## config.mk

```make
export PLATFORM = ihp-sg13g2
export DESIGN_NAME = control_unit
export DESIGN_NICKNAME = d
export VERILOG_FILES = /design/src/rtl/ctrl_pkg.sv /design/src/rtl/instr_decoder.sv /design/src/rtl/control_unit.sv
export SDC_FILE = /design/constraint.sdc
export NUM_CORES = 1
export LEC_CHECK = 0
export BUFFER_PORTS_ARGS = -buffer_cell sg13g2_buf_2
export CAP_MARGIN = 20
export CORE_MARGIN = 35
export CORE_UTILIZATION = 35
export CTS_BUF_LIST = sg13g2_buf_16
export DETAILED_ROUTE_END_ITERATION = 12
export PLACE_DENSITY_LB_ADDON = 0.2
export RECOVER_POWER = 50
export SLEW_MARGIN = 20
export SYNTH_ARGS = -nofsm -noshare
export SYNTH_HDL_FRONTEND = slang
export SYNTH_HIERARCHICAL = 1
export SYNTH_SLANG_ARGS = --single-unit
```

## constraint.sdc

```tcl
create_clock -name CLK -period 1.1 [get_ports CLK]
set_clock_uncertainty 0.15 [all_clocks]
set_input_delay 0.055 -clock CLK [delete_from_list [all_inputs] [get_ports CLK]]
set_output_delay 0.055 -clock CLK [all_outputs]
set_load 0.05 [all_outputs]
```

## src/rtl/ctrl_pkg.sv

```systemverilog
// ctrl_pkg: opcodes, ALU function encodings and FSM states shared by the control unit
package ctrl_pkg;
  localparam logic [7:0] OP_LOADI = 8'h00;
  localparam logic [7:0] OP_MOV   = 8'h01;
  localparam logic [7:0] OP_ADD   = 8'h02;
  localparam logic [7:0] OP_SUB   = 8'h03;
  localparam logic [7:0] OP_AND   = 8'h04;
  localparam logic [7:0] OP_OR    = 8'h05;
  typedef enum logic [2:0] {
    ALU_FWD = 3'b000,
    ALU_ADD = 3'b001,
    ALU_AND = 3'b010,
    ALU_OR  = 3'b011
  } aluop_t;
  typedef enum logic [1:0] {IDLE, EXEC, WB, ERR} state_t;
endpackage

```

## src/rtl/instr_decoder.sv

```systemverilog
// instr_decoder: combinational opcode to ALU control mapping
module instr_decoder
  import ctrl_pkg::*;
(
  input  logic [7:0] opcode,
  output aluop_t     aluop,
  output logic       imm_sel,
  output logic       neg_sel,
  output logic       legal
);
  always_comb begin
    legal = opcode <= OP_OR;
    imm_sel = opcode == OP_LOADI;
    neg_sel = opcode == OP_SUB;
    aluop = (opcode == OP_ADD || opcode == OP_SUB) ? ALU_ADD :
            opcode == OP_AND ? ALU_AND :
            opcode == OP_OR  ? ALU_OR  : ALU_FWD;
  end
endmodule

```

## src/rtl/control_unit.sv

```systemverilog
// control_unit: accepts one instruction at a time, registers its decoded controls
// and sequences EXEC (1 or 2 cycles) -> WB write strobe, or ERR for illegal opcodes
module control_unit
  import ctrl_pkg::*;
(
  input  logic        CLK,
  input  logic        RESET,
  input  logic [31:0] INSTRUCTION,
  input  logic        INSTR_VALID,
  output logic        INSTR_READY,
  output logic [2:0]  ALUOP,
  output logic        IMM_SEL,
  output logic        NEG_SEL,
  output logic [2:0]  READREG1,
  output logic [2:0]  READREG2,
  output logic [2:0]  WRITEREG,
  output logic [7:0]  IMMEDIATE,
  output logic        WRITEENABLE,
  output logic        ILLEGAL
);
  state_t state, next;
  aluop_t aluop_d;
  logic   imm_sel_d, neg_sel_d, legal, cnt, accept;
  logic   unused_bits;
  assign unused_bits = ^{INSTRUCTION[23:19], INSTRUCTION[15:11]};
  assign accept = INSTR_VALID && state == IDLE;
  instr_decoder u_dec (
    .opcode  (INSTRUCTION[31:24]),
    .aluop   (aluop_d),
    .imm_sel (imm_sel_d),
    .neg_sel (neg_sel_d),
    .legal   (legal)
  );
  // cnt set on accept means the adder needs one extra EXEC cycle
  always_ff @(posedge CLK or negedge RESET) begin
    if (!RESET) begin
      state     <= IDLE;
      cnt       <= 1'b0;
      ALUOP     <= '0;
      IMM_SEL   <= 1'b0;
      NEG_SEL   <= 1'b0;
      READREG1  <= '0;
      READREG2  <= '0;
      WRITEREG  <= '0;
      IMMEDIATE <= '0;
    end else begin
      state <= next;
      if (accept) begin
        cnt       <= aluop_d == ALU_ADD;
        ALUOP     <= aluop_d;
        IMM_SEL   <= imm_sel_d;
        NEG_SEL   <= neg_sel_d;
        READREG1  <= INSTRUCTION[10:8];
        READREG2  <= INSTRUCTION[2:0];
        WRITEREG  <= INSTRUCTION[18:16];
        IMMEDIATE <= INSTRUCTION[7:0];
      end else if (state == EXEC) begin
        cnt <= 1'b0;
      end
    end
  end
  always_comb begin
    next = state == IDLE ? (accept ? (legal ? EXEC : ERR) : IDLE) :
           state == EXEC ? (cnt ? EXEC : WB) : IDLE;
  end
  always_comb begin
    INSTR_READY = state == IDLE;
    WRITEENABLE = state == WB;
    ILLEGAL     = state == ERR;
  end
endmodule

```

* After elaboration in Yosys (flattened, before gate mapping)
Index checks and enable logic that the tools add are counted.
** Storage, ports and cells
- RAM bits :: 0
- Bits in registers :: 25
- Memories :: 0
- Bits in read-only memories :: 0
- Latch bits :: 0
** Operators by class
- Muxes and demuxes :: 10
- Reduce and logical (&&, ||, !) cells :: 5
- Div/mod/pow operators :: 0
- Multiply operators :: 0
- Magnitude comparators :: 1
- Shift-type cells :: 0
- Bitwise logic cells :: 0
- Eq/ne operators :: 8
- Add/subtract/negate cells :: 0
** Operators with widths (number)
- $eq A8 B2 Y1 const B :: 2
- $eq A8 B3 Y1 const B :: 2
- $mux W2 :: 6
- $le A8 B3 Y1 const B :: 1
- $logic_not A8 Y1 :: 1
- $mux W3 :: 2
- $eq A2 B2 Y1 const B :: 2
- $eq A3 B1 Y1 const B :: 1
- $eq A2 B1 Y1 const B :: 1
- $logic_not A2 Y1 :: 1
- $mux W1 :: 2
- $reduce_bool A2 Y1 :: 1
- $logic_and A1 B1 Y1 :: 1
- $logic_or A1 B1 Y1 :: 1

* Depth between registers and ports, before layout
Gate-level depths: netlist of run 1.
- Word-level depth :: 6
- Mapped depth :: 6
- Depth with buffers taken out :: 6

* Cells and area by module
The synthesis of run 1 kept the hierarchy.
** By module, submodules not included
- control_unit :: area each 1632.9 um^2, times used 1, cells an instance 62, seq. area each 1077.8 um^2
- instr_decoder :: area each 154.2 um^2, times used 1, cells an instance 13, seq. area each 0.0 um^2

* Least setup slack after synthesis of run 1
Ideal clock, no wire load.
- Path type :: reg2reg
- From :: reg state[0]
- To :: reg IMMEDIATE[2]
- Clock period less this slack :: 1.071 ns
- Library setup time :: 0.121 ns
- Setup slack :: 0.029 ns
- Stages on the path, launching flop included :: 5
- Arrival :: 0.800 ns
- Cell sequence :: dfrbpq_1 > nor2_2 > nand2_2 > buf_8 > mux2_1
** On the way
- Word-level cells in the longest chain between the ends :: 2
** RTL lines
- start, declared :: RTL line control_unit.sv:21 : state_t state, next;
- start signal, assigned :: RTL line control_unit.sv:47 : state <= next;
- $logic_not A2 Y1
- named net INSTR_READY :: RTL line control_unit.sv:10 : output logic INSTR_READY,
- $logic_and A1 B1 Y1 :: RTL line control_unit.sv:26 : assign accept = INSTR_VALID && state == IDLE;
- end signal, assigned :: RTL line control_unit.sv:56 : IMMEDIATE <= INSTRUCTION[7:0];
- end, declared :: RTL line control_unit.sv:17 : output logic [7:0] IMMEDIATE,
The timed path passes the listed nets, and every way through them passes these cells.
A chain may end at the register's enable or synchronous reset.

* Worst setup path in the final report of run 1
- From :: in INSTR_VALID
- To :: reg IMMEDIATE[6]
** On the way
- Word-level cells in the longest chain between the ends :: 1
** RTL lines
- start, declared :: RTL line control_unit.sv:9 : input logic INSTR_VALID,
- $logic_and A1 B1 Y1 :: RTL line control_unit.sv:26
Every way passes these cells.

==> qor.txt, run 1 <==
Root Driver -> buf_16
Tightest Pin Transition -> 237.7 ps
# Post-CTS Setup Buffers -> 0
Worst setup EP type -> flop
Hold/Removal Path Class -> in -> reg
Boundary pin count -> 60
Layout Nets -> 182
CP delay by family, top -> buffers and inverters
Setup tns final -> 0 ps
Multiplexer area fraction after synthesis -> 20.30%
RD Place Congestion -> 0.5528
GRT Util Overall -> 2.988%
CORE AREA -> 4834 um2
Total Wirelength -> 4.343 mm
Sequential share of the synthesized area -> 60.31%
Drt drc -> 0
Vias in the first global route -> 853
Net switching power -> 1189 uW
Simple-gate portion of the synthesized area -> 10.56%
DP HPWL -> 3.618 mm
Initial drt markers -> 19
Latest clock arrival within the worst-skew pair -> 130 ps
Final slew viol count -> 0
Final Setup Violations -> 0
Share of cells above drive strength 1 -> 34.69%
CTS tree -> built
Clock share of power -> 24.0%
H-tree lvl count -> 2
Initial Util -> 36.97%
Sum of buffers and inverters on the critical path -> 3
Total Die Area -> 20010 um2
Multi-input gate area -> 598.8 um2
Slew headroom -> 90.52%
FF+latch count, synth -> 22
Clock buffer depth -> 2
CP required -> 960 ps
Crit share post-route -> 96.55%
Critical Path Max Stage Delay -> 360 ps
Fin crit period -> 1062 ps
Reg power frac -> 42.1%
PD cells -> 1407 nW/um2
CTS clk-pin slew, worst paths -> 20 ps
Run status -> completed
CP arrival -> 920 ps
IO buf count -> 49
DIE WIDTH -> 141.5 um
Sink Count -> 22
Ys Warns -> 4
Avg Inst Size Synth -> 23.83 um2
Global-route wire length before repair -> 6.112 mm
# diodes -> 0
Total gr overflow -> 0
Area grow syn2layout -> 50.05%
Post-DP Area -> 2219 um2
Synth top area cells -> dfrbpq_1 60%, mux2_1 20%, buf_8 2.6%
Top-area cell type share of the netlist area -> 60.31%
Worst-path cell chain -> dlygate4sd3_1 -> buf_2 -> nand2_2 -> buf_4 -> mux2_1
Vias after detailed routing -> 732
Worst path slowest cell -> dlygate4sd3_1
CTS Buf Count -> 5
Fmax -> 0.9415 GHz
Tap cell count -> 0
Max-cap violation count -> 0
Final Hold Viols -> 0
Largest family of logic cells by synthesized area -> multiplexers
Initial antenna violation count -> 0
Area leader, netlist -> dfrbpq_1
Max-fanout violation count -> 0
Num rows -> 18
Switching share of total power -> 31.49%
Crit Path Max Fanout -> 8
Fin cells -> 147
Layout fillers -> 256
WL/cell -> 29.54 um
Die H -> 141.5 um
Routed Antenna Nets -> 0
Placed insts -> 125
RSZ-0062 raised after global routing -> false
Count of cell types in the netlist -> 19
Most frequent cells in the layout -> 37 x buf_2, 22 x dfrbpq_1, 20 x mux2_1
Leakage -> 0.1581 uW
Reg area -> 1078 um2
Largest net degree at the start of global routing -> 9
Synthesized Nets -> 110
Launching element type of the critical path -> input pin
P_int -> 2586 uW
Detailed Routing Iterations Pass 1 -> 4
Comb power frac -> 34.0%
Design area -> 2682 um2
Maximum vdd drop -> 7.424 mV
Vias/cell -> 4.980
Cells after synthesis -> 75
Complex-gate fraction of the synthesized area -> 2.638%
Most common cell after layout, fill and taps aside -> buf_2
Critical path class -> in -> reg
XOR/XNOR Fraction of Synth Area -> 0%
Post-Synthesis Cell Area -> 1787 um2
[final cells by class]
class | instances | share of cell area [%]
Sequential cell | 22 | 40.19
Timing Repair Buffer | 71 | 27.33
Multi-Input combinational cell | 41 | 22.33
Clock buffer | 5 | 8.457
Inverter | 5 | 1.015
Clock inverter | 2 | 0.4060
Tie cell | 1 | 0.2706
[cells in the mapped netlist]
master and instances:
nor2_2 1, and2_1 1, tielo 1, buf_1 4, inv_1 5, nand2b_1 1, dfrbpq_1 22, nand2b_2 1
nor3_1 1, nor4_2 2, nand2_2 1, mux2_1 20, nor2_1 3, nor3_2 2, nand3b_1 1, nand2_1 2
a21oi_1 4, buf_8 2, a22oi_1 1
[layer usage]
metal | vias to the layer above | global-route usage [%] | routed length, um
Metal5 | - | 0 | 0
Metal4 | 0 | 0 | 0
Metal3 | 0 | 5.008 | 2012
Metal2 | 319 | 7.165 | 2330
Metal1 | 413 | - | -
[worst paths after layout]
path / start / to / slack, ps / cells past startpoint
setup / recovery: INSTR_VALID / IMMEDIATE[6]$_DFFE_PN0P_ / 40 / 5
hold / removal: INSTRUCTION[24] / IMM_SEL$_DFFE_PN0P_ / 20 / 3
setup reg to reg: state[1]$_DFF_PN0_ / IMMEDIATE[6]$_DFFE_PN0P_ / 100 / 4
hold reg to reg: cnt$_DFFE_PN0P_ / state[0]$_DFF_PN0_ / 150 / 2
max in group asynchronous: RESET / state[0]$_DFF_PN0_ / 410 / 2
min in group asynchronous: RESET / WRITEREG[0]$_DFFE_PN0P_ / 100 / 1
[stage by stage]
stage / util [%] / worst slack [ps] / total power [uW] / hold WS (ps)
after floorplan: - / 29.06 / 2522 / 2.008
after global placement: 45.91 / 101.8 / 2900 / 98.97
after detailed placement: 45.91 / 87.24 / 2911 / 98.13
after CTS: 55.89 / 38.86 / 3868 / 17.32
after global routing: 55.48 / 2.202 / 3930 / 26.14
final: 55.48 / 37.90 / 3774 / 24.37
[cell families (layout without fill, tap and decap cells)]
kind of cell,count (synthesis),count (layout)
mux,20,20
other cells,1,1
compound gates,5,5
buf+inv,11,83
simple gates,16,16
flops,22,22
[power groups by stage]
stage	Clock, uW	Combinational [uW]	Sequential [uW]
CTS	926	1350	1590
floorplan	0	478	2040
finish	904	1280	1590
global route	952	1360	1620
global placement	0	1310	1590
detailed placement	0	1310	1600
[sequential cells by signal, indices dropped and copies added, names as in the netlist]
name	flops
IMM_SEL	1
READREG1	3
NEG_SEL	1
WRITEREG	3
READREG2	2
state	2
ALUOP	3
cnt	1
IMMEDIATE	6
[worst min-delay path, cell delays in order]
cell,delay [ps]
buf_2,70
nor4_2,40
mux2_1,110
[what timing repair did]
action	4_1_cts	5_1_grt
endpoints found under the setup margin	0	3
resized for setup	0	1
hold buffers	15	0
hold endpoints to repair	16	0
No activity file was read; power rests on OpenSTA's default activity.
==> run 2: changes to the inputs <==
Settings changed: MAX_ROUTING_LAYER set to Metal4.
==> run 2 against run 1 <==
  * Cell count did not move
  * Via count fell by 0.82%
  * Design area did not move
  * Count of clock-buffer cells in the layout did not move
  * Largest power group unchanged
  * Maximum frequency fell by 0.38%
  * Flip-flop and latch count did not move
  * Register-to-register slack barely moved
  * Global-route usage rose by 1.1 points
  * Sequential share of layout area did not move
  * Wire length rose by 0.16%
  * Clock power barely moved
  * Setup slack got worse by 4.0 ps
==> qor.txt, run 2 (synthesis gave the netlist of run 1 again) <==
Metal3 Resource Use GR -> 4.972% (-0.036 points)
Reg power frac -> 42.1% (about the same)
Tap cell count -> 0 (unchanged)
Fmax -> 0.9380 GHz (-0.38%)
Layout fillers -> 256 (unchanged)
CP required -> 960 ps (about the same)
Net switching power -> 1188 uW (about the same)
Most common cell after layout, fill and taps aside -> buf_2
RD Place Congestion -> 0.6884 (+25%)
Top reg by flops -> IMMEDIATE
Vias/cell -> 4.939 (-0.82%)
Fin crit period -> 1066 ps (+4.026 ps)
Root Driver -> buf_16
Clock buffer depth -> 2 (unchanged)
Detailed Routing Iterations Pass 1 -> 4 (unchanged)
RSZ-0062 raised after global routing -> false
Post-DP Area -> 2219 um2 (unchanged)
Share of cells above drive strength 1 -> 34.69% (unchanged)
Switching share of total power -> 31.47% (about the same)
Drt drc -> 0 (unchanged)
Setup tns final -> 0 ps (unchanged)
Metal2 global-route usage -> 7.188% (+0.023 points)
Num rows -> 18 (unchanged)
Final Setup Violations -> 0 (unchanged)
Max-cap violation count -> 0 (unchanged)
Leakage -> 0.1581 uW (unchanged)
# diodes -> 0 (unchanged)
Initial antenna violation count -> 0 (unchanged)
Final slew viol count -> 0 (unchanged)
# Post-CTS Setup Buffers -> 0 (unchanged)
Max-fanout violation count -> 0 (unchanged)
Crit Path Max Fanout -> 8 (unchanged)
DP HPWL -> 3.618 mm (unchanged)
WL/cell -> 29.59 um (+0.16%)
Total gr overflow -> 0 (unchanged)
GRT Util Overall -> 4.129% (+1.1 points)
Tightest Pin Transition -> 237.7 ps (+0.0002384 ps)
DIE WIDTH -> 141.5 um (unchanged)
Setup WS post-layout -> 33.87 ps (-4.026 ps)
Vias in the first global route -> 848 (-0.59%)
Largest net degree at the start of global routing -> 9 (unchanged)
Slew headroom -> 90.52% (about the same)
Global-route wire length before repair -> 6.120 mm (+0.13%)
Critical Path Max Stage Delay -> 360 ps (about the same)
PD cells -> 1407 nW/um2 (about the same)
Fin cells -> 147 (unchanged)
Initial Util -> 36.97% (unchanged)
H-tree lvl count -> 2 (unchanged)
CP arrival -> 930 ps (about the same)
Metal4 Track Usage GR -> 0% (unchanged)
IO buf count -> 49 (unchanged)
Latest clock arrival within the worst-skew pair -> 130 ps (about the same)
Critical path class -> in -> reg
Post-Route Utilization -> 55.48% (unchanged)
Vias after detailed routing -> 726 (-0.82%)
Total Die Area -> 20010 um2 (unchanged)
Most frequent cells in the layout -> 37 x buf_2, 22 x dfrbpq_1, 20 x mux2_1
Layout Nets -> 182 (unchanged)
GRT Max-Usage Layer -> Metal2
Run status -> completed
Launching element type of the critical path -> input pin
Total Wirelength -> 4.350 mm (+0.16%)
Routed Antenna Nets -> 0 (unchanged)
Sink Count -> 22 (unchanged)
Crit share post-route -> 96.92% (+0.37 points)
Final Hold Viols -> 0 (unchanged)
Clock share of power -> 23.9% (about the same)
Design area -> 2682 um2 (unchanged)
Area grow syn2layout -> 50.05% (unchanged)
P_int -> 2586 uW (about the same)
Number of flip-flops in the largest register -> 6 (unchanged)
Die H -> 141.5 um (unchanged)
Sum of buffers and inverters on the critical path -> 3 (unchanged)
CORE AREA -> 4834 um2 (unchanged)
CP delay by family, top -> buffers and inverters
CTS tree -> built
CTS clk-pin slew, worst paths -> 20 ps (about the same)
Hold/Removal Path Class -> in -> reg
CTS Buf Count -> 5 (unchanged)
Worst-path cell chain -> dlygate4sd3_1 -> buf_2 -> nand2_2 -> buf_4 -> mux2_1
Placed insts -> 125 (unchanged)
Comb power frac -> 33.9% (about the same)
Worst path slowest cell -> dlygate4sd3_1
Initial drt markers -> 22 (+3)
Worst setup EP type -> flop
Post-Place Setup Slack -> 87.24 ps (unchanged)
Maximum vdd drop -> 7.422 mV (about the same)
Boundary pin count -> 60 (unchanged)
## run 2: layer usage
metal   routed length [um]  part of all wire [%]
Metal5                   0                     0
Metal4                   0                     0
Metal3                2028                    47
Metal2                2321                    53
## run 2: final cells by class
type                    instances  area, um2  share of cell area, %
clock buffers                   5      226.8                  8.457
inverters                       5      27.22                  1.015
repair buffers                 71      733.0                  27.33
multi-input cells              41      598.8                  22.33
flip-flops and latches         22       1078                  40.19
clock inverters                 2      10.89                 0.4060
tie cells                       1      7.258                 0.2706
## run 2: worst register-to-register path, stage by stage (launching register included)
cell	delay [ps]
dfrbpq_1	210
nor2_2	80
nand2_2	150
buf_4	150
mux2_1	150
## run 2: path summary, 6_finish.rpt
check | from | slack [ps] | end | cells after the start
max | INSTR_VALID | 30 | IMMEDIATE[6]$_DFFE_PN0P_ | 5
min | INSTRUCTION[24] | 20 | IMM_SEL$_DFFE_PN0P_ | 3
max reg2reg | state[1]$_DFF_PN0_ | 90 | IMMEDIATE[6]$_DFFE_PN0P_ | 4
min reg2reg | cnt$_DFFE_PN0P_ | 150 | state[0]$_DFF_PN0_ | 2
max in group asynchronous | RESET | 420 | state[0]$_DFF_PN0_ | 2
min in group asynchronous | RESET | 100 | WRITEREG[0]$_DFFE_PN0P_ | 1
## run 2: timing repair
item                       CTS  global route
hold endpoints to repair    16             0
resized for setup            0             1
hold buffers                15             0
setup endpoints to repair    0             2
## run 2: metrics by stage
stage / total power, uW / hold WS (ps)
3_5_place_dp: 2911 / 98.13
5_1_grt: 3929 / 26.14
6_report: 3773 / 24.35
2_1_floorplan: 2522 / 2.008
3_3_place_gp: 2900 / 98.97
4_1_cts: 3868 / 17.32
## run 2: power groups by stage
stage / Clock, uW / Combinational, uW / Sequential (uW)
after floorplan: 0 / 478 / 2040
after global placement: 0 / 1310 / 1590
after detailed placement: 0 / 1310 / 1600
after CTS: 926 / 1350 / 1590
after global routing: 952 / 1360 / 1620
final: 903 / 1280 / 1590
==> run 3: changes to the inputs <==
Settings changed: CELL_PAD_IN_SITES_DETAIL_PLACEMENT set to 1, CELL_PAD_IN_SITES_GLOBAL_PLACEMENT set to 2, CORE_UTILIZATION 35 to 29, GPL_TIMING_DRIVEN set to 1.
==> run 3 against run 2 <==
  * Setup slack gained 19 ps
  * Sequential power is essentially flat
  * Wire length grew 10%
  * Flip-flop and latch count is the same
  * Critical path depth is the same
  * Die area grew 10%
  * Combinational power is essentially flat
  * Sequential share of layout area grew 0.19 points
  * Non-clock buffer count is the same
  * Hold slack gained 5.0 ps
==> qor.txt, run 3 (synthesis gave the netlist of run 1 again) <==
Run status -> completed
RSZ-0062 raised after global routing -> false
Final slew viol count -> 0 (unchanged)
CTS tree -> built
Num rows -> 20 (+2)
DIE WIDTH -> 148.5 um (+5.0%)
Die H -> 148.5 um (+5.0%)
Total gr overflow -> 0 (unchanged)
Root Driver -> buf_16
Detailed Routing Iterations Pass 1 -> 2 (-2)
CORE AREA -> 5915 um2 (+22%)
# Post-CTS Setup Buffers -> 0 (unchanged)
Global-route wire length before repair -> 6.710 mm (+9.6%)
CP required -> 960 ps (about the same)
Hold worst-path end -> IMM_SEL$_DFFE_PN0P_
Placed insts -> 125 (unchanged)
Fin cells -> 147 (unchanged)
Vias in the first global route -> 820 (-3.3%)
Worst path slowest cell -> dlygate4sd3_1
Drt drc -> 0 (unchanged)
Setup tns final -> 0 ps (unchanged)
Worst setup EP type -> flop
Initial antenna violation count -> 0 (unchanged)
Reg2Reg Setup Slack -> 120 ps (+30 ps)
WL/cell -> 32.54 um (+10%)
Final Setup Violations -> 0 (unchanged)
Hold_sp -> INSTRUCTION[24]
CP arrival -> 910 ps (-20 ps)
Critical Path Max Stage Delay -> 360 ps (about the same)
CTS Buf Count -> 5 (unchanged)
Layout Nets -> 182 (unchanged)
Slew headroom -> 90.60% (about the same)
Largest net degree at the start of global routing -> 9 (unchanged)
RD Place Congestion -> 0.7112 (+3.3%)
Area grow syn2layout -> 49.34%
CP delay by family, top -> buffers and inverters
Clock buffer depth -> 2 (unchanged)
Tightest Pin Transition -> 235.8 ps (-1.862 ps)
Reg2reg end -> READREG1[1]$_DFFE_PN0P_
Hold path depth -> 3 (unchanged)
Fin crit period -> 1047 ps (-18.68 ps)
Crit Path Max Fanout -> 5 (-3)
Launching element type of the critical path -> input pin
Worst-path cell chain -> dlygate4sd3_1 -> buf_2 -> nand2_2 -> buf_1 -> mux2_1
Most common cell after layout, fill and taps aside -> buf_2
Resize count post-CTS -> 0 (unchanged)
Vias after detailed routing -> 751 (+3.4%)
Crit share post-route -> 95.22% (-1.7 points)
Sum of buffers and inverters on the critical path -> 3 (unchanged)
Critical path class -> in -> reg
CTS Hold Bufs -> 15 (unchanged)
Sink Count -> 22 (unchanged)
Metal3 wire len -> 2.161 mm (+6.6%)
Most frequent cells in the layout -> 38 x buf_2, 22 x dfrbpq_1, 20 x mux2_1
Leakage -> 0.2112 uW (+34%)
Worst flop-to-flop path startpoint -> state[1]$_DFF_PN0_
Share of cells above drive strength 1 -> 34.01% (-0.68 points)
GRT Util Overall -> 4.088% (-0.041 points)
Latest clock arrival within the worst-skew pair -> 130 ps (about the same)
# diodes -> 0 (unchanged)
Fmax -> 0.9547 GHz (+1.8%)
Metal4 wire length -> 0 um (unchanged)
Boundary pin count -> 60 (unchanged)
DP HPWL -> 3.973 mm (+9.8%)
Total Die Area -> 22050 um2 (+10%)
Layout fillers -> 403 (+57%)
Total Wirelength -> 4.783 mm (+10%)
Max-fanout violation count -> 0 (unchanged)
Tap cell count -> 0 (unchanged)
R2R cell count -> 4 (unchanged)
Vias/cell -> 5.109 (+3.4%)
Max-cap violation count -> 0 (unchanged)
Routed Antenna Nets -> 0 (unchanged)
Maximum vdd drop -> 7.483 mV (+0.82%)
Number of flip-flops in the largest register -> 6 (unchanged)
Initial Util -> 30.21% (-6.8 points)
Initial drt markers -> 27 (+23%)
H-tree lvl count -> 2 (unchanged)
Final Hold Viols -> 0 (unchanged)
Routed Metal2 length -> 2.622 mm (+13%)
PD cells -> 1413 nW/um2 (+0.43%)
CTS clk-pin slew, worst paths -> 20 ps (about the same)
Top reg by flops -> IMMEDIATE
Hold/Removal Path Class -> in -> reg
IO buf count -> 49 (unchanged)
run 3: changes by cell type in the layout (fill, tap and decap cells not counted):
cell and delta:
buf_1 +1, buf_4 -2, buf_2 +1
run 3: power by group:
part	internal, uW	switching (uW)	total (uW)
Sequential	1490	108	1600
Clock	666	243	909
Combinational	415	852	1270
run 3: worst max-delay path by stage:
stage / from / endpoint / slack [ps] / cells after the start
detailed placement: INSTRUCTION[29] / cnt$_DFFE_PN0P_ / 70 / 7
global placement: INSTRUCTION[29] / cnt$_DFFE_PN0P_ / 90 / 7
floorplan: state[0]$_DFF_PN0_ / IMMEDIATE[2]$_DFFE_PN0P_ / 30 / 4
CTS: INSTR_VALID / READREG2[0]$_DFFE_PN0P_ / 40 / 5
global route: INSTR_VALID / READREG1[1]$_DFFE_PN0P_ / 10 / 5
finish: INSTR_VALID / READREG1[2]$_DFFE_PN0P_ / 50 / 5
run 3: cell type report:
cell class	count	area (um2)	share of cell area, %
tie	1	7.258	0.2719
multi-input combinational	41	598.8	22.43
clock buffer	5	226.8	8.498
inverter	5	27.22	1.020
clock inverter	2	10.89	0.4079
timing repair buffer	71	720.3	26.99
sequential	22	1078	40.38
run 3: stage by stage:
stage               cell area, um2  setup WS, ps  hold slack (ps)  util (%)  power [uW]
finish                        2669         52.55            29.33     45.12        3772
global route                  2669         9.794            29.35     45.12        3927
detailed placement            2214         70.14            98.89     37.42        2916
global placement              2214         88.12            98.08     37.42        2906
CTS                           2696         44.66            14.79     45.58        3870
floorplan                     1787         29.06            2.008         -        2522
run 3: worst register-to-register path: stages (launching register included):
cell and delay, ps:
dfrbpq_1 210, nor2_2 80, nand2_2 100, buf_2 160
mux2_1 160
run 3: layer usage:
layer	track usage, %	vias up	share of wire, %
Metal1	-	412	-
Metal4	0	0	0
Metal2	7.349	339	55
Metal5	-	-	0
Metal3	4.740	0	45
